<file path="src/rtl/dmem_arbiter.sv">
// rtl/dmem_arbiter.sv - round-robin arbiter sharing the single-port dmem between two requesters
// Grants are combinational; read data returns through a READ_LAT-deep tag pipeline.
module dmem_arbiter #(
  parameter int ADDR_W   = 12,
  parameter int DATA_W   = 32,
  parameter int READ_LAT = 1,
  parameter int MAX_LOCK = 8
) (
  input  logic              clock,
  input  logic              reset,
  input  logic              p0_req,
  input  logic              p0_wren,
  input  logic              p0_lock,
  input  logic [ADDR_W-1:0] p0_addr,
  input  logic [DATA_W-1:0] p0_data,
  output logic              p0_gnt,
  output logic              p0_rvalid,
  output logic [DATA_W-1:0] p0_q,
  input  logic              p1_req,
  input  logic              p1_wren,
  input  logic              p1_lock,
  input  logic [ADDR_W-1:0] p1_addr,
  input  logic [DATA_W-1:0] p1_data,
  output logic              p1_gnt,
  output logic              p1_rvalid,
  output logic [DATA_W-1:0] p1_q,
  output logic [ADDR_W-1:0] mem_address,
  output logic [DATA_W-1:0] mem_data,
  output logic              mem_wren,
  input  logic [DATA_W-1:0] mem_q
);

  localparam int CNT_W = $clog2(MAX_LOCK + 1);

  logic                ptr_q, ptr_d;
  logic                own_vld_q, own_vld_d;
  logic                own_q, own_d;
  logic [CNT_W-1:0]    cnt_q, cnt_d;
  logic [READ_LAT-1:0] tag_vld_q, tag_vld_d;
  logic [READ_LAT-1:0] tag_port_q, tag_port_d;
  logic [ADDR_W-1:0]   addr_q, addr_d;
  logic [DATA_W-1:0]   data_q, data_d;
  logic                p0_rvalid_q, p0_rvalid_d;
  logic                p1_rvalid_q, p1_rvalid_d;
  logic [DATA_W-1:0]   p0_q_q, p0_q_d;
  logic [DATA_W-1:0]   p1_q_q, p1_q_d;

  logic                sel;
  logic                acc;
  logic                g_lock;
  logic                g_wren;
  logic                other_req;
  logic [ADDR_W-1:0]   g_addr;
  logic [DATA_W-1:0]   g_data;
  logic [CNT_W-1:0]    streak;
  logic [CNT_W-1:0]    streak_nxt;
  logic                tag_out_vld;
  logic                tag_out_port;

  // sel names the winning port; acc is held low while reset is asserted
  always_comb begin
    sel       = (p0_req && p1_req) ? ptr_q : p1_req;
    acc       = (p0_req || p1_req) && reset;
    g_lock    = sel ? p1_lock : p0_lock;
    g_wren    = sel ? p1_wren : p0_wren;
    g_addr    = sel ? p1_addr : p0_addr;
    g_data    = sel ? p1_data : p0_data;
    other_req = sel ? p0_req  : p1_req;
  end

  assign p0_gnt      = acc && !sel;
  assign p1_gnt      = acc && sel;
  assign mem_wren    = acc && g_wren;
  assign mem_address = acc ? g_addr : addr_q;
  assign mem_data    = acc ? g_data : data_q;

  // The streak only continues while the same port keeps winning with lock set
  always_comb begin
    streak     = (own_vld_q && (own_q == sel)) ? cnt_q : '0;
    streak_nxt = streak + CNT_W'(other_req);
    ptr_d      = ptr_q;
    own_vld_d  = 1'b0;
    own_d      = own_q;
    cnt_d      = '0;
    if (acc) begin
      if (g_lock) begin
        if (streak_nxt == CNT_W'(MAX_LOCK)) begin
          ptr_d = !sel;
        end else begin
          ptr_d     = sel;
          own_vld_d = 1'b1;
          own_d     = sel;
          cnt_d     = streak_nxt;
        end
      end else begin
        ptr_d = !sel;
      end
    end
  end

  always_comb begin
    addr_d        = mem_address;
    data_d        = mem_data;
    tag_vld_d     = '0;
    tag_port_d    = '0;
    tag_vld_d[0]  = acc && !g_wren;
    tag_port_d[0] = sel;
    for (int i = 1; i < READ_LAT; i++) begin
      tag_vld_d[i]  = tag_vld_q[i-1];
      tag_port_d[i] = tag_port_q[i-1];
    end
    tag_out_vld  = tag_vld_q[READ_LAT-1];
    tag_out_port = tag_port_q[READ_LAT-1];
    p0_rvalid_d  = tag_out_vld && !tag_out_port;
    p1_rvalid_d  = tag_out_vld && tag_out_port;
    p0_q_d       = p0_rvalid_d ? mem_q : p0_q_q;
    p1_q_d       = p1_rvalid_d ? mem_q : p1_q_q;
  end

  always_ff @(posedge clock or negedge reset) begin
    if (!reset) begin
      ptr_q       <= 1'b0;
      own_vld_q   <= 1'b0;
      own_q       <= 1'b0;
      cnt_q       <= '0;
      tag_vld_q   <= '0;
      tag_port_q  <= '0;
      addr_q      <= '0;
      data_q      <= '0;
      p0_rvalid_q <= 1'b0;
      p1_rvalid_q <= 1'b0;
      p0_q_q      <= '0;
      p1_q_q      <= '0;
    end else begin
      ptr_q       <= ptr_d;
      own_vld_q   <= own_vld_d;
      own_q       <= own_d;
      cnt_q       <= cnt_d;
      tag_vld_q   <= tag_vld_d;
      tag_port_q  <= tag_port_d;
      addr_q      <= addr_d;
      data_q      <= data_d;
      p0_rvalid_q <= p0_rvalid_d;
      p1_rvalid_q <= p1_rvalid_d;
      p0_q_q      <= p0_q_d;
      p1_q_q      <= p1_q_d;
    end
  end

  assign p0_rvalid = p0_rvalid_q;
  assign p1_rvalid = p1_rvalid_q;
  assign p0_q      = p0_q_q;
  assign p1_q      = p1_q_q;

endmodule

</file>
<file path="config.mk">
export PLATFORM = asap7
export DESIGN_NAME = dmem_arbiter
export DESIGN_NICKNAME = d
export VERILOG_FILES = /design/src/rtl/dmem_arbiter.sv
export SDC_FILE = /design/constraint.sdc
export NUM_CORES = 1
export LEC_CHECK = 0
export BUFFER_PORTS_ARGS = -buffer_cell BUFx2_ASAP7_75t_R
export CAP_MARGIN = 15
export CORE_MARGIN = 1.5
export CORE_UTILIZATION = 50
export CORNER = BC
export CTS_CLUSTER_DIAMETER = 5
export DETAILED_ROUTE_END_ITERATION = 8
export GPL_TIMING_DRIVEN = 1
export PLACE_DENSITY = 0.78
export SLEW_MARGIN = 20
export SYNTH_ARGS = -nofsm -noshare
export SYNTH_HDL_FRONTEND = slang
export SYNTH_SLANG_ARGS = --single-unit
</file>
<file path="constraint.sdc">
# times in ps, capacitances in fF
create_clock -name clock -period 270 [get_ports clock]
set_clock_uncertainty 20 [all_clocks]
set_input_delay 40.5 -clock clock [delete_from_list [all_inputs] [get_ports clock]]
set_output_delay 40.5 -clock clock [all_outputs]
set_load 0.5 [all_outputs]
</file>
<file path="asap7_excerpts/config.mk">
# Excerpt of asap7/config.mk
# The design's config.mk overrides what is set with ?=.
export DONT_USE_CELLS          = *x1p*_ASAP7* *xp*_ASAP7*
export DONT_USE_CELLS          += SDF* ICG*
export MIN_ROUTING_LAYER       ?= M2
export MIN_CLK_ROUTING_LAYER   ?= M4
export MAX_ROUTING_LAYER       ?= M7
</file>
<file path="asap7_excerpts/tech.lef">
# Excerpt of asap7/lef/asap7_tech_1x_201209.lef
LAYER M2
  TYPE ROUTING ;
  DIRECTION HORIZONTAL ;
  WIDTH 0.018 ;
  PITCH 0.045 0.036 ;
END M2
LAYER M3
  TYPE ROUTING ;
  DIRECTION VERTICAL ;
  PITCH 0.036 ;
  WIDTH 0.018 ;
END M3
LAYER M4
  TYPE ROUTING ;
  DIRECTION HORIZONTAL ;
  PITCH 0.048 ;
  WIDTH 0.024 ;
END M4
LAYER M5
  TYPE ROUTING ;
  DIRECTION VERTICAL ;
  PITCH 0.048 ;
  WIDTH 0.024 ;
END M5
LAYER M6
  TYPE ROUTING ;
  DIRECTION HORIZONTAL ;
  PITCH 0.064 ;
  WIDTH 0.032 ;
END M6
LAYER M7
  TYPE ROUTING ;
  DIRECTION VERTICAL ;
  PITCH 0.064 ;
  WIDTH 0.032 ;
  TYPE ROUTING ;
  DIRECTION VERTICAL ;
END M7
# Excerpt of asap7/lef/asap7sc7p5t_28_R_1x_220121a.lef
SITE asap7sc7p5t
  CLASS CORE ;
  SIZE 0.054 BY 0.270 ;
END asap7sc7p5t
</file>
<file path="asap7_excerpts/setRC.tcl">
# Excerpt of asap7/setRC.tcl
# Resistance in kohm and capacitance in fF, per um of wire. Final timing uses extracted values instead.
set_layer_rc -layer M2 -resistance 4.62311E-02 -capacitance 1.84542E-01
set_layer_rc -layer M3 -resistance 3.63251E-02 -capacitance 1.53955E-01
set_layer_rc -layer M4 -resistance 2.03083E-02 -capacitance 1.89434E-01
set_layer_rc -layer M5 -resistance 1.93005E-02 -capacitance 1.71593E-01
set_layer_rc -layer M6 -resistance 1.18619E-02 -capacitance 1.76146E-01
set_layer_rc -layer M7 -resistance 1.25311E-02 -capacitance 1.47030E-01
set_wire_rc -signal -resistance 3.23151E-02 -capacitance 1.73323E-01
set_wire_rc -clock -resistance 5.13971E-02 -capacitance 1.44549E-01
</file>
<file path="asap7_excerpts/cells.lib">
/* Parts of the Liberty data used for synthesis and timing (excerpt, values as in the source).
   Cells: for some kinds of gate, the type with the most total area after synthesis of run 1. It
   also covers part of the worst setup path after synthesis of run 1. Delay tables are given for
   some arcs of that path. Further tables are examples, with their first few index points only.
   Units and nominal conditions, the same in each file, are given once. Everything else is left out.
   */
/* asap7/lib/NLDM/asap7sc7p5t_AO_RVT_FF_nldm_211120.lib.gz */
library (asap7sc7p5t_AO_RVT_FF_nldm_211120) {
  delay_model : table_lookup;
  capacitive_load_unit (1,ff);
  leakage_power_unit : "1pW";
  time_unit : "1ps";
  voltage_unit : "1V";
  input_threshold_pct_fall : 50;
  input_threshold_pct_rise : 50;
  nom_temperature : 0;
  nom_voltage : 0.77;
  output_threshold_pct_fall : 50;
  output_threshold_pct_rise : 50;
  slew_lower_threshold_pct_fall : 10;
  slew_lower_threshold_pct_rise : 10;
  slew_upper_threshold_pct_fall : 90;
  slew_upper_threshold_pct_rise : 90;
  operating_conditions (PVT_0P77V_0C) {
    process : 1;
    temperature : 0;
    voltage : 0.77;
  }
  cell (AO222x2_ASAP7_75t_R) {
    area : 0.17496;
    leakage_power () {
      value : 140.366;
    }
    pin (Y) {
      direction : output;
      function : "(A1 * A2) + (B1 * B2) + (C1 * C2)";
    }
    pin (A1) {
      direction : input;
      capacitance : 0.612009;
    }
    pin (A2) {
      direction : input;
      capacitance : 0.577875;
    }
    pin (B1) {
      direction : input;
      capacitance : 0.608173;
    }
    pin (B2) {
      direction : input;
      capacitance : 0.561761;
    }
    pin (C1) {
      direction : input;
      capacitance : 0.652363;
    }
    pin (C2) {
      direction : input;
      capacitance : 0.609353;
    }
  }
}
/* asap7/lib/NLDM/asap7sc7p5t_INVBUF_RVT_FF_nldm_220122.lib.gz */
library (asap7sc7p5t_INVBUF_RVT_FF_nldm_211120) {
  lu_table_template (delay_template_7x7_x1) {
    variable_1 : input_net_transition;
    variable_2 : total_output_net_capacitance;
  }
  cell (BUFx2_ASAP7_75t_R) {
    area : 0.0729;
    leakage_power () {
      value : 86.9786;
    }
    pin (Y) {
      direction : output;
      function : "A";
      timing () {
        related_pin : "A";
        timing_sense : positive_unate;
        timing_type : combinational;
        cell_fall (delay_template_7x7_x1) {
          index_1 ("5, 10, 20, 40, 80, 160, 320");
          index_2 ("1.44, 2.88, 5.76, 11.52, 23.04, 46.08, 92.16");
          values ( \
            "13.3951, 15.6055, 19.421, 26.363, 39.8217, 66.6058, 120.096", \
            "15.033, 17.2451, 21.0313, 27.9712, 41.4448, 68.2199, 121.71", \
            "18.1586, 20.3794, 24.1683, 31.066, 44.5322, 71.325, 124.821", \
            "22.9131, 25.2633, 29.1814, 36.1697, 49.6531, 76.4239, 129.922", \
            "29.5341, 32.0679, 36.0939, 43.2757, 56.7233, 83.4518, 136.725", \
            "38.7051, 41.5085, 45.8997, 53.2235, 66.7106, 93.3994, 146.873", \
            "51.8613, 55.0698, 59.9474, 67.7138, 81.4166, 108.192, 161.789" \
          );
        }
      }
    }
    pin (A) {
      direction : input;
      capacitance : 0.577042;
    }
  }
  cell (INVx1_ASAP7_75t_R) {
    area : 0.04374;
    leakage_power () {
      value : 32.6162;
    }
    pin (Y) {
      direction : output;
      function : "!A";
    }
    pin (A) {
      direction : input;
      capacitance : 0.683716;
    }
  }
}
/* asap7/lib/NLDM/asap7sc7p5t_SIMPLE_RVT_FF_nldm_211120.lib.gz */
library (asap7sc7p5t_SIMPLE_RVT_FF_nldm_250407) {
  lu_table_template (delay_template_7x7) {
    variable_1 : input_net_transition;
    variable_2 : total_output_net_capacitance;
  }
  cell (NAND2x2_ASAP7_75t_R) {
    area : 0.1458;
    pin (Y) {
      direction : output;
      function : "(!A) + (!B)";
      timing () {
        related_pin : "B";
        timing_sense : negative_unate;
        timing_type : combinational;
        cell_fall (delay_template_7x7) {
          index_1 ("5, 10, 20, 40, 80, 160, 320");
          index_2 ("1.44, 2.88, 5.76, 11.52, 23.04, 46.08, 92.16");
          values ( \
            "5.19586, 6.74077, 9.7204, 15.5943, 27.2733, 50.5912, 97.2108", \
            "6.33679, 8.18775, 11.2237, 17.1119, 28.8092, 52.1383, 98.758", \
            "7.66387, 10.1078, 13.9841, 20.1783, 31.9038, 55.2383, 101.869", \
            "9.16517, 12.4305, 17.5801, 25.558, 38.0818, 61.4642, 108.167", \
            "10.6479, 14.888, 21.7986, 32.4248, 48.6971, 73.8867, 120.57", \
            "11.4928, 17.1735, 26.2761, 40.5253, 62.1803, 94.8745, 145.462", \
            "10.3385, 17.9382, 30.049, 48.7805, 77.8976, 121.511, 187.362" \
          );
        }
      }
    }
    pin (A) {
      direction : input;
      capacitance : 2.09909;
    }
    pin (B) {
      direction : input;
      capacitance : 2.22176;
    }
  }
  cell (NOR2x1_ASAP7_75t_R) {
    area : 0.08748;
    cell_leakage_power : 45.8729;
    leakage_power () {
      value : 45.8729;
    }
    pin (Y) {
      direction : output;
      function : "(!A * !B)";
    }
    pin (A) {
      direction : input;
      capacitance : 1.08944;
    }
    pin (B) {
      direction : input;
      capacitance : 1.10419;
    }
  }
}
/* asap7/lib/NLDM/asap7sc7p5t_SEQ_RVT_FF_nldm_220123.lib */
library (asap7sc7p5t_SEQ_RVT_FF_nldm_220123) {
  lu_table_template (delay_template_7x7) {
    variable_1 : input_net_transition;
    variable_2 : total_output_net_capacitance;
  }
  power_lut_template (passive_power_template_7x1) {
    variable_1 : input_transition_time;
  }
  cell (DFFASRHQNx1_ASAP7_75t_R) {
    area : 0.37908;
    leakage_power () {
      value : 190.671;
    }
    pin (QN) {
      direction : output;
      function : "IQN";
      timing () {
        related_pin : "CLK";
        timing_sense : non_unate;
        timing_type : rising_edge;
        cell_fall (delay_template_7x7) {
          index_1 ("5, 10, 20, 40, 80, 160, 320");
          index_2 ("0.72, 1.44, 2.88, 5.76, 11.52, 23.04, 46.08");
          values ( \
            "36.5224, 40.4407, 46.7566, 56.3899, 71.9257, 99.6584, 153.253", \
            "38.0546, 41.9779, 48.2945, 57.9249, 73.4601, 101.169, 154.744", \
            "40.8568, 44.7739, 51.0991, 60.73, 76.2625, 103.966, 157.508", \
            "45.0069, 48.9207, 55.2367, 64.8754, 80.4174, 108.155, 161.747", \
            "50.5199, 54.4289, 60.7485, 70.3828, 85.9414, 113.695, 167.257", \
            "57.7569, 61.6462, 67.9493, 77.5765, 93.1119, 120.851, 174.49", \
            "66.8251, 70.6945, 76.9778, 86.5942, 102.135, 129.85, 183.41" \
          );
        }
      }
    }
    pin (CLK) {
      direction : input;
      capacitance : 0.503152;
      internal_power () {
        when : "(!D * !RESETN * !SETN * !QN)";
        rise_power (passive_power_template_7x1) {
          index_1 ("5, 10, 20");
          values ( \
            "0.3345, 0.32966, 0.324972" \
          );
        }
      }
    }
    pin (D) {
      direction : input;
      capacitance : 0.623429;
    }
    pin (RESETN) {
      direction : input;
      capacitance : 0.802909;
    }
    pin (SETN) {
      direction : input;
      capacitance : 1.16446;
    }
    ff (IQN,IQNN) {
      clear : "!SETN";
      clocked_on : "CLK";
      next_state : "!D";
      preset : "!RESETN";
    }
  }
}
</file>
==> Word level (Yosys, flattened, before mapping) <==
Index checks and enable logic that the tools add are counted.
W data, S select, Z words.
{ "classes": {"n_addsub": 1, "eq_ne": 2, "mux": 17, "bitwise": 1, "reduce_logical": 14} }
{ "ops": {"columns": ["cell", "n"], "rows": [
  ["$mux W32", 2],
  ["$mux W12", 2],
  ["$mux W4", 4],
  ["$logic_and A1 B1 Y1", 9],
  ["$mux W1", 9],
  ["$add A4 B1 Y4", 1],
  ["$eq A4 B4 Y1 const B", 1],
  ["$logic_not A1 Y1", 3],
  ["$reduce_and A3 Y1", 1],
  ["$eq A1 B1 Y1", 1],
  ["$logic_or A1 B1 Y1", 1],
  ["$not A1 Y1", 1]
]} }
{ "word_totals": {"reg_bits": 119, "input_bits": 128, "out_inout_bits": 113, "elab_cells": 47} }

==> Logic depth before layout (Yosys ltp) <==
Gate-level depths: netlist of run 1.
{ "logic_depth": {"depth_word": 10, "mapped_depth": 8, "mapped_depth_nobuf": 8} }

==> Worst setup path before layout of run 1 <==
OpenSTA, ideal clock, no wires.
{ "synth_path": {"path_kind": "register to output", "startpoint": "register ptr_q", "endpoint": "output port mem_data[25]", "arrival_time_ps": 158.2, "required_ps": 209.5, "slack_ps": 51.3, "path_stages_with_launch": 6, "path_buffers": 1, "path_cell_list": "DFFASRHQNx1 NAND2x2 NAND2x2 AND2x2 BUFx2 AO222x2"} }
{ "synth_via": {"elab_chain_len": 3} }
{ "synth_rtl": {"columns": ["item", "line_no", "text"], "rows": [
  ["start: declaration", "35", "logic ptr_q, ptr_d;"],
  ["start signal: assignment", "135", "ptr_q <= ptr_d;"],
  ["$mux W1", "62", "sel = (p0_req && p1_req) ? ptr_q : p1_req;"],
  ["$mux W32", "67", "g_data = sel ? p1_data : p0_data;"],
  ["$mux W32", "75", "assign mem_data = acc ? g_data : data_q;"],
  ["end: declaration", "28", "output logic [DATA_W-1:0] mem_data,"]
]} }
Every way passes these cells.

==> Worst setup path in the final report of run 1 <==
{ "layout_path": {"startpoint": "register ptr_q", "endpoint": "output port mem_data[12]"} }
{ "layout_via": {"elab_chain_len": 3} }
{ "layout_rtl": {"columns": ["item", "line_no", "text"], "rows": [
  ["$mux W1", "62", null],
  ["via sel", "48", "logic sel;"],
  ["$mux W32", "67", null],
  ["$mux W32", "75", null]
]} }
The timed path passes the listed nets, and every way through them passes these cells.

==> The excerpt's cells in the synthesized netlist of run 1 <==
{ "synth_cell_usage": {"columns": ["lib_cell", "n", "area_um2"], "rows": [
  ["DFFASRHQNx1", 119, 45.111],
  ["AO222x2", 44, 7.698],
  ["NOR2x1", 66, 5.774],
  ["INVx1", 116, 5.074],
  ["BUFx2", 25, 1.822],
  ["NAND2x2", 3, 0.437],
  ["other types (26)", 113, 11.022],
  ["all cells", 486, 76.939]
]} }

==> Slew, load and delay along the worst setup path after synthesis of run 1 <==
OpenSTA, ideal clock, no wires.
{ "synth_path_start": {"path_kind": "register to output", "launch_clock_arrival_ps": 0.0} }
{ "synth_arcs": {"columns": ["lib_cell", "pins", "edge_in_out", "input_slew_ps", "output_load_fF", "cell_delay_ps", "t_out_ps"], "rows": [
  ["DFFASRHQNx1", "CLK->QN", "rise->fall", 0.0, 3.27, 46.5, 46.5],
  ["NAND2x2", "A->Y", "fall->rise", 28.7, 4.45, 19.3, 65.8],
  ["NAND2x2", "B->Y", "rise->fall", 22.8, 3.14, 10.8, 76.6],
  ["AND2x2", "A->Y", "fall->fall", 14.0, 5.77, 23.9, 100.6],
  ["BUFx2", "A->Y", "fall->fall", 17.6, 6.48, 24.3, 124.9],
  ["AO222x2", "A2->Y", "fall->fall", 19.1, 1.12, 33.3, 158.2]
]} }
{ "synth_capture": {"arrival_time_ps": 158.2, "required_ps": 209.5, "slack_ps": 51.3} }

==> run_results.csv, run 1 <==
group,metric,value,unit
place,portBuffers,240,
detailed_routing,initialDrtViolationCount,242,
worst_setup_path,crit_chain,"NAND2x2 > NAND2x2 > INVx2 > NAND2x2 > BUFx6f > INVx6 > AO222x2 > BUFx3",
final_layout,antenna_cells,0,
place,pre_cts_slack,4.93,ps
worst_hold_path,hold_path_class,"input pin to flip-flop",
timing,hold_viol_final,0,
detailed_routing,drc_errors,0,
timing,maxSlewViolCount,0,
detailed_routing,wl,3.06,mm
timing,finalCritPeriodShare,114,%
flow_run,maxCapViolCount,0,
place,gpl.final_weighted_congestion,0.654,
status,outcome,"finished, violations left",
worst_setup_path,crit_path_frequent_cell,"NAND2x2",
die,die_h,15.4,um
worst_setup_path,r2r_setup_slack,37,ps
final_layout,finalInstanceArea,133,sq um
clock_tree,clockBufferDepth,2,
pwr,totalPowerFinal,2.57,mW
pwr,max-vdd-ir-drop,5.78,mV
clock_tree,cts_sinks,119,
logic_synthesis,synth_seq_area_share,58.6,%
worst_setup_path,criticalPathCategory,"flip-flop to output port",
timing,setup_ws,-37.2,ps
worst_setup_path,cp_max_fo,12,
detailed_routing,vias_per_cell,6.71,
final_layout,layout_commonest_cell,"BUFx2",
timing,relSlewSlack,60.5,%
timing,tightest_slew,126,ps
clock_tree,clock_tree.root_cell,"BUFx4",
die,coreArea,150,sq um
detailed_routing,wire_per_inst,2.39,um
final_layout,area_growth,72.3,%
clock_tree,cts_buffers,17,
global_routing,grt_max_degree,76,
logic_synthesis,ys_warn_count,1,
worst_setup_path,critPathBufInv,4,
global_routing,grt_pass1_vias,7045,
place,place_inst,922,
die,start_util,51.2,%
final_layout,stdcell_count,1279,
worst_setup_path,worstSetupEndpointType,"output port",
die,die-area,237,sq um
logic_synthesis,syn_area_per_cell,0.158,sq um
worst_setup_path,crit_arrival,247,ps
pwr,powerDensity,19400,nW/um^2
worst_setup_path,critPathMaxStageDelay,51,ps
final_layout,nets,1304,
die,ios,241,
worst_setup_path,crit_family,"flip-flops",
logic_synthesis,synth_cells,486,
detailed_routing,vias,8583,
worst_setup_path,critPathRequiredTime,210,ps
clock_tree,cts_max_level,4,
global_routing,grt_pass1_wl,3.72,mm
worst_setup_path,cp_slowest_cell,"DFFASRHQNx1",
global_routing,track_usage,12.1,%
timing,grt_setup_unrepaired,"yes",
final_layout,layout_common_cells,"BUFx2 (506), DFFASRHQNx1 (119), TIEHIx1 (119)",
timing,min_period,307,ps
die,num_rows,45,
logic_synthesis,yosysUniqueCellTypes,32,
timing,holdWs,3.16,ps
logic_synthesis,ys_seq_elements,119,
worst_setup_path,startpoint_type,"flip-flop",
place,dp_hpwl,1.58,mm
clock_tree,clk_latency,62,ps
place,placed_area,102,sq um
clock_tree,clk_pin_slew,11,ps
status,violations,"negative setup slack",
timing,fmax,3260,MHz
timing,setup_viol,46,
logic_synthesis,netlist_area,76.9,sq um
global_routing,grt_remaining_overflow,0,
clock_tree,cts_tree,"built",
detailed_routing,drtPass1Iterations,6,
detailed_routing,postRouteAntennaNets,0,
die,die_w,15.4,um
final_layout,drive_gt1_share,57.4,%
pwr,leakage,63.0,nW
## worst register-to-register path, stage delays in order, from the launching register on
cell and delay [ps]:
DFFASRHQNx1 52, NAND2x2 20, BUFx3 17, BUFx6f 12
AO211x2 24, AO221x2 32, AND4x2 30, BUFx2 15
## per-layer routing
layer / global-route usage [%] / share of wire (%) / vias up / wire length (um)
M6: 0 / 0.098 / 4 / 3
M5: 3.51 / 5.2 / 6 / 158
M1: - / - / 2865 / -
M7: 0 / 0.033 / - / 1
M3: 23.8 / 47 / 1176 / 1440
M2: 23.6 / 28 / 4348 / 866
M4: 8.83 / 19 / 184 / 591
## logic make-up (layout without fill, tap and decap cells)
family	after synthesis	in the layout	synth area share (%)
other	1	119	0.0569
buffers and inverters	145	730	9.44
XOR/XNOR	2	2	0.417
AO/OA/AOI/OAI	124	124	20.1
AND/OR/NAND/NOR	95	95	11.4
flip-flops	119	119	58.6
## sequential cells by signal, summed over array words and instances, names as in the netlist
name and flops:
addr_q 12, cnt_q 4, data_q 32, own_q 1
own_vld_q 1, p0_q 32, p0_rvalid 1, p1_q 32
p1_rvalid 1, ptr_q 1, tag_out_port 1, tag_out_vld 1
## area by class of cell
type	count	area [sq um]
Fill cell	469	17.7
Clock buffer	27	5.04
Sequential cell	119	45.1
Clock inverter	5	0.365
Tap cell	90	2.62
Tie cell	119	5.21
Multi-Input combinational cell	221	24.7
Timing Repair Buffer	575	43.8
Inverter	118	5.25
Timing Repair inverter	5	0.452
## timing repair
| item | 4_1_cts | 5_1_grt |
|---|---|---|
| cloned | 1 | 4 |
| hold buffers | 195 | 114 |
| setup endpoints to repair | 46 | 46 |
| resized for setup | 49 | 10 |
| pin swaps | 0 | 8 |
| hold endpoints to repair | 231 | 52 |
| setup buffers | 4 | 7 |
## final timing paths
check                                  start                   end  depth (start not counted)
setup reg to reg           ptr_q$_DFFE_PN0P_   own_vld_q$_DFF_PN0_                          7
max in group asynchronous              reset  p1_q[20]$_DFFE_PN0P_                          5
min in group asynchronous              reset  data_q[25]$_DFF_PN0_                          4
hold / removal                        p0_req    cnt_q[1]$_DFF_PN0_                          4
setup / recovery           ptr_q$_DFFE_PN0P_          mem_data[12]                          8
hold reg to reg            own_q$_DFFE_PN0P_     own_q$_DFFE_PN0P_                          1
## report_power, final
part	internal, mW	switching (mW)	total, mW
Clock	0.521	0.285	0.806
Sequential	0.768	0.109	0.877
Combinational	0.524	0.364	0.888
Total	1.81	0.758	2.57
## cells in the mapped netlist (all sizes together)
cell,instances,area share [%]
NAND2,9,1.3
OR2,1,0.11
DFFASRHQN,119,59
OAI22,1,0.19
AND4,3,0.44
TIEHI,1,0.057
OA31,1,0.28
NOR2,66,7.5
AO31,1,0.30
AOI21,3,0.45
OAI21,2,0.30
AO222,44,10
AND2,6,0.76
NAND3,1,0.21
OR5,1,0.15
AO211,1,0.30
BUF,27,2.7
AO21,66,7.5
AND3,4,0.45
OR3,3,0.34
XNOR2,2,0.42
INV,118,6.8
AO221,1,0.21
OA21,4,0.53
OR4,1,0.15
## stage by stage
step	utilization, %	setup TNS (ps)
after floorplan	-	0
after CTS	81.8	-984
after detailed placement	67.9	0
after global routing	88.2	-1642
final	88.2	-1445
after global placement	67.9	0
(Power assumes the default switching activity.)
==> run 2, diff against run 1 <==
--- a/config.mk
+++ b/config.mk
@@ -14,6 +14,7 @@
 export DETAILED_ROUTE_END_ITERATION = 8
 export GPL_TIMING_DRIVEN = 1
 export PLACE_DENSITY = 0.78
+export SETUP_SLACK_MARGIN = 30.0
 export SLEW_MARGIN = 20
 export SYNTH_ARGS = -nofsm -noshare
 export SYNTH_HDL_FRONTEND = slang
==> run_results.csv, run 2 (synthesis results as in run 1) <==
group,metric,value,unit
place,portBuffers,240,
die,coreArea,150,sq um
worst_setup_path,worstSetupEndpointType,"output port",
place,gpl.final_weighted_congestion,0.654,
worst_setup_path,criticalPathCategory,"flip-flop to output port",
worst_setup_path,critPathBufInv,3,
timing,fmax,3290,MHz
clock_tree,cts_max_level,4,
timing,hold_viol_final,0,
worst_hold_path,hold_depth,4,
final_layout,post-route-util,88.2,%
final_layout,finalInstanceArea,133,sq um
pwr,leakage,62.7,nW
worst_setup_path,startpoint_type,"flip-flop",
timing,finalCritPeriodShare,113,%
timing,maxSlewViolCount,0,
timing,relSlewSlack,64.0,%
clock_tree,clock_tree.root_cell,"BUFx4",
clock_tree,clk_pin_slew,11,ps
worst_setup_path,critPathRequiredTime,210,ps
worst_setup_path,cp_slowest_cell,"DFFASRHQNx1",
timing,setup_viol,45,
worst_setup_path,cp_max_fo,23,
detailed_routing,wl,3.05,mm
final_layout,stdcell_count,1280,
global_routing,grt_pass1_wl,3.73,mm
worst_setup_path,r2r_cells,7,
status,outcome,"finished, violations left",
worst_setup_path,crit_chain,"NAND2x2 > NAND2x2 > INVx2 > NAND2x2 > INVx6 > AO222x2 > BUFx3",
worst_setup_path,r2r_end,"own_vld_q$_DFF_PN0_",
place,place_inst,922,
pwr,powerDensity,19400,nW/um^2
global_routing,grt_pass1_vias,7006,
final_layout,drive_gt1_share,57.5,%
detailed_routing,postRouteAntennaNets,0,
detailed_routing,vias,8550,
detailed_routing,drc_errors,0,
clock_tree,cts_buffers,17,
die,die_w,15.4,um
worst_hold_path,hp-start,"p0_req",
worst_setup_path,crit_arrival,244,ps
clock_tree,cts_sinks,119,
final_layout,layout_commonest_cell,"BUFx2",
worst_setup_path,crit_family,"flip-flops",
die,die-area,237,sq um
final_layout,nets,1305,
pwr,max-vdd-ir-drop,6.07,mV
worst_setup_path,r2r_setup_slack,37,ps
timing,tightest_slew,115,ps
global_routing,track_usage,12.2,%
final_layout,area_growth,72.3,%
final_layout,fillCellCount,473,
die,ios,241,
die,start_util,51.2,%
global_routing,grt_remaining_overflow,0,
final_layout,layout_common_cells,"BUFx2 (510), DFFASRHQNx1 (119), TIEHIx1 (119)",
place,placed_area,102,sq um
worst_setup_path,crit_path_frequent_cell,"NAND2x2",
flow_run,maxCapViolCount,0,
detailed_routing,initialDrtViolationCount,309,
detailed_routing,drtPass1Iterations,4,
place,dp_hpwl,1.58,mm
timing,grt_setup_unrepaired,"yes",
status,violations,"negative setup slack",
worst_setup_path,rr_startpoint,"ptr_q$_DFFE_PN0P_",
timing,min_period,304,ps
die,die_h,15.4,um
timing,holdWs,3.78,ps
place,pre_cts_slack,4.93,ps
worst_setup_path,critPathMaxStageDelay,51,ps
timing,setup_ws,-34.3,ps
clock_tree,cts_tree,"built",
die,num_rows,45,
global_routing,grt_max_degree,76,
clock_tree,clk_latency,61,ps
worst_hold_path,hold_path_class,"input pin to flip-flop",
clock_tree,clockBufferDepth,2,
detailed_routing,wire_per_inst,2.38,um
detailed_routing,vias_per_cell,6.68,
worst_hold_path,hold_end,"cnt_q[1]$_DFF_PN0_",
final_layout,antenna_cells,0,
run 2: final cells by class:
| type | instances | area, sq um | share of cell area (%) |
|---|---|---|---|
| clock buffers | 27 | 5.04 | 3.81 |
| tie cells | 119 | 5.21 | 3.93 |
| well taps | 90 | 2.62 | 1.98 |
| repair inverters | 1 | 0.102 | 0.0770 |
| clock inverters | 5 | 0.365 | 0.275 |
| multi-input cells | 221 | 24.7 | 18.6 |
| inverters | 118 | 5.25 | 3.96 |
| flip-flops and latches | 119 | 45.1 | 34.0 |
| repair buffers | 580 | 44.1 | 33.3 |
run 2: worst max-delay path by stage:
stage	startpoint	end	slack [ps]	cells after the start
after CTS	ptr_q$_DFFE_PN0P_	mem_address[6]	-24	7
after global placement	p0_req	mem_data[2]	8	8
after detailed placement	p0_req	mem_address[6]	5	8
after floorplan	ptr_q$_DFFE_PN0P_	mem_data[25]	51	5
after global routing	ptr_q$_DFFE_PN0P_	mem_data[2]	-37	7
final	ptr_q$_DFFE_PN0P_	mem_data[0]	-34	7
run 2: report_power, final:
part	total, mW	internal (mW)	switching, mW
Combinational	0.884	0.523	0.361
Sequential	0.877	0.768	0.109
Clock	0.805	0.521	0.284
run 2: repair_timing:
action                                 in CTS  in global routing
setup buffers                               7                  3
endpoints found under the hold margin     231                 57
setup endpoints to repair                  47                 47
hold buffers                              195                119
gates cloned                                2                  0
gates resized for setup                    56                  3
pin swaps                                   1                  0
run 2: worst register-to-register path, stage delays in order (launching register included):
cell and delay [ps]:
DFFASRHQNx1 51, NAND2x2 19, BUFx3 16, BUFx3 13, AO211x2 25, AO221x2 31, AND4x2 30, BUFx2 15
run 2: per-stage QoR:
stage	total power, mW	TNS [ps]
2_1_floorplan	1.23	0
3_3_place_gp	1.50	0
3_5_place_dp	1.51	0
4_1_cts	2.45	-975
5_1_grt	2.62	-1541
6_report	2.57	-1298
run 2: per-layer routing:
layer / vias to the layer above / global-route usage [%] / routed length (um)
M1: 2867 / - / -
M2: 4380 / 23.7 / 844
M3: 1124 / 23.8 / 1460
M4: 173 / 9.11 / 578
M5: 4 / 3.53 / 164
M6: 2 / 0 / 0
M7: - / 0 / 0
==> run 3, diff against run 2 <==
==> constraint.sdc (replaced) <==
# times in ps, capacitances in fF
create_clock -name clock -period 340 [get_ports clock]
set_clock_uncertainty 20 [all_clocks]
set_input_delay 51 -clock clock [delete_from_list [all_inputs] [get_ports clock]]
set_output_delay 51 -clock clock [all_outputs]
set_load 0.5 [all_outputs]
==> run_results.csv, run 3 (synthesis results as in run 1) <==
group,metric,value,unit
status,outcome,"finished clean",
pwr,p_clk_share,33.5,%
detailed_routing,initialDrtViolationCount,229,
worst_setup_path,crit_arrival,247,ps
timing,setup_ws,21.6,ps
worst_setup_path,cp-startpoint,"ptr_q$_DFFE_PN0P_",
worst_setup_path,worstSetupEndpointType,"output port",
worst_setup_path,rr_startpoint,"tag_out_port$_DFF_PN0_",
detailed_routing,drc_errors,0,
detailed_routing,postRouteAntennaNets,0,
final_layout,antenna_cells,0,
detailed_routing,wl,2.53,mm
pwr,max-vdd-ir-drop,4.52,mV
timing,min_period,318,ps
die,ios,241,
pwr,switching_power,556,uW
final_layout,nets,1182,
detailed_routing,wl_m2,762,um
worst_setup_path,startpoint_type,"flip-flop",
pwr,totalPowerFinal,1.95,mW
timing,fmax,3140,MHz
timing,hold_viol_final,0,
clock_tree,cts_buffers,17,
worst_setup_path,critPathRequiredTime,269,ps
detailed_routing,wire_per_inst,2.19,um
clock_tree,clockBufferDepth,2,
timing,setup_viol,0,
place,pre_cts_slack,51.8,ps
worst_setup_path,criticalPathCategory,"flip-flop to output port",
global_routing,grt_pass1_wl,3.86,mm
die,die_w,15.4,um
timing,maxSlewViolCount,0,
final_layout,area_growth,59.6,%
global_routing,grt_pass1_vias,7160,
pwr,powerDensity,15800,nW/um^2
clock_tree,clock_tree.root_cell,"BUFx4",
pwr,intPower,1.39,mW
pwr,power.share.sequential,35.6,%
die,num_rows,45,
detailed_routing,drtPass1Iterations,4,
worst_setup_path,cp_max_fo,46,
detailed_routing,vias,7458,
clock_tree,cts_tree,"built",
place,gpl.final_weighted_congestion,0.654,
final_layout,drive_gt1_share,52.6,%
worst_setup_path,cp_slowest_cell,"DFFASRHQNx1",
clock_tree,clk_latency,61,ps
timing,relSlewSlack,48.7,%
pwr,pwr-share-comb,30.9,%
detailed_routing,vias_per_cell,6.45,
die,coreArea,150,sq um
timing,tightest_slew,164,ps
pwr,swShare,28.6,%
global_routing,grt_remaining_overflow,0,
place,dp_hpwl,1.54,mm
detailed_routing,route.m4.wl,486,um
timing,finalCritPeriodShare,93.7,%
detailed_routing,route.m3.wl,1.17,mm
global_routing,grt_max_degree,76,
place,portBuffers,240,
clock_tree,clk_pin_slew,10,ps
worst_setup_path,critPathMaxStageDelay,50,ps
flow_run,maxCapViolCount,0,
pwr,leakage,56.2,nW
worst_hold_path,hold_path_class,"input pin to async pin",
worst_setup_path,crit_chain,"NAND2x2 > NAND2x2 > AND2x2 > BUFx12f > AO222x2 > BUFx2",
die,start_util,51.2,%
final_layout,fillCellCount,566,
clock_tree,cts_max_level,4,
final_layout,layout_common_cells,"BUFx2 (437), DFFASRHQNx1 (119), TIEHIx1 (119)",
die,die_h,15.4,um
worst_setup_path,crit_path_frequent_cell,"NAND2x2",
timing,finalSetupTns,0,ps
final_layout,layout_commonest_cell,"BUFx2",
clock_tree,cts_sinks,119,
die,die-area,237,sq um
timing,grt_setup_unrepaired,"yes",
global_routing,track_usage,12.7,%
==> run 3: changes by cell type in the layout (fill, tap and decap cells not counted), sizes merged <==
cell,before,now
BUF,607,482
INV,124,126
==> run 3: final cells by class <==
class                   count  area (sq um)  share of cell area, %
tie cells                 119          5.21                   4.24
well taps                  90          2.62                   2.14
clock buffers              28          5.28                   4.30
clock inverters             4         0.306                  0.249
inverters                 118          5.25                   4.28
repair inverters            4         0.350                  0.285
flip-flops and latches    119          45.1                   36.7
multi-input cells         221          24.6                   20.1
repair buffers            454          34.0                   27.7
==> run 3: worst max-delay path: cells and delay by family (launching register included) <==
kind | cells | cell delay, ps
flops | 1 | 50
simple gates | 3 | 49
compound gates | 1 | 39
buf+inv | 2 | 33
==> run 3: path summary, 6_finish.rpt <==
check,endpoint,slack [ps],depth (start not counted)
min in group clock,data_q[16]$_DFF_PN0_,3,3
min reg2reg,own_q$_DFFE_PN0P_,27,1
min,p0_q[24]$_DFFE_PN0P_,0.4,3
max in group asynchronous,p0_q[2]$_DFFE_PN0P_,241,3
max,mem_data[10],22,6
max reg2reg,p0_q[17]$_DFFE_PN0P_,102,5
==> run 3: power groups by stage <==
stage / clock network [mW] / logic [mW] / registers (mW)
finish: 0.651 / 0.602 / 0.692
global placement: 0 / 0.496 / 0.694
floorplan: 0 / 0.290 / 0.686
global route: 0.673 / 0.628 / 0.698
CTS: 0.652 / 0.586 / 0.689
detailed placement: 0 / 0.501 / 0.696
==> run 3: metal layers <==
metal  up-vias  part of all wire, %  global-route usage, %
M1        2621                    -                      -
M2        3853                   30                   25.6
M3         842                   46                   24.0
M4         140                   19                   8.54
M5           2                  4.7                   4.51
M6           0                    0                      0
M7           -                    0                      0
==> run 3: timing repair <==
item | CTS | global route
endpoints found under the hold margin | 118 | 7
setup buffers | 9 | 2
endpoints found under the setup margin | 44 | 44
gates resized for setup | 10 | 1
cloned | 4 | 0
pin swaps | 2 | 20
hold buffers | 188 | 7
==> run 3: through the flow <==
stage               area [sq um]  hold slack (ps)  instances  utilization [%]
floorplan                   82.1             14.1        604                -
global placement             101             26.1        915             67.4
detailed placement           101             25.9        915             67.4
CTS                          122           0.0135       1148             81.1
global route                 123           0.0719       1157             81.7
finish                       123            0.380       1157             81.7
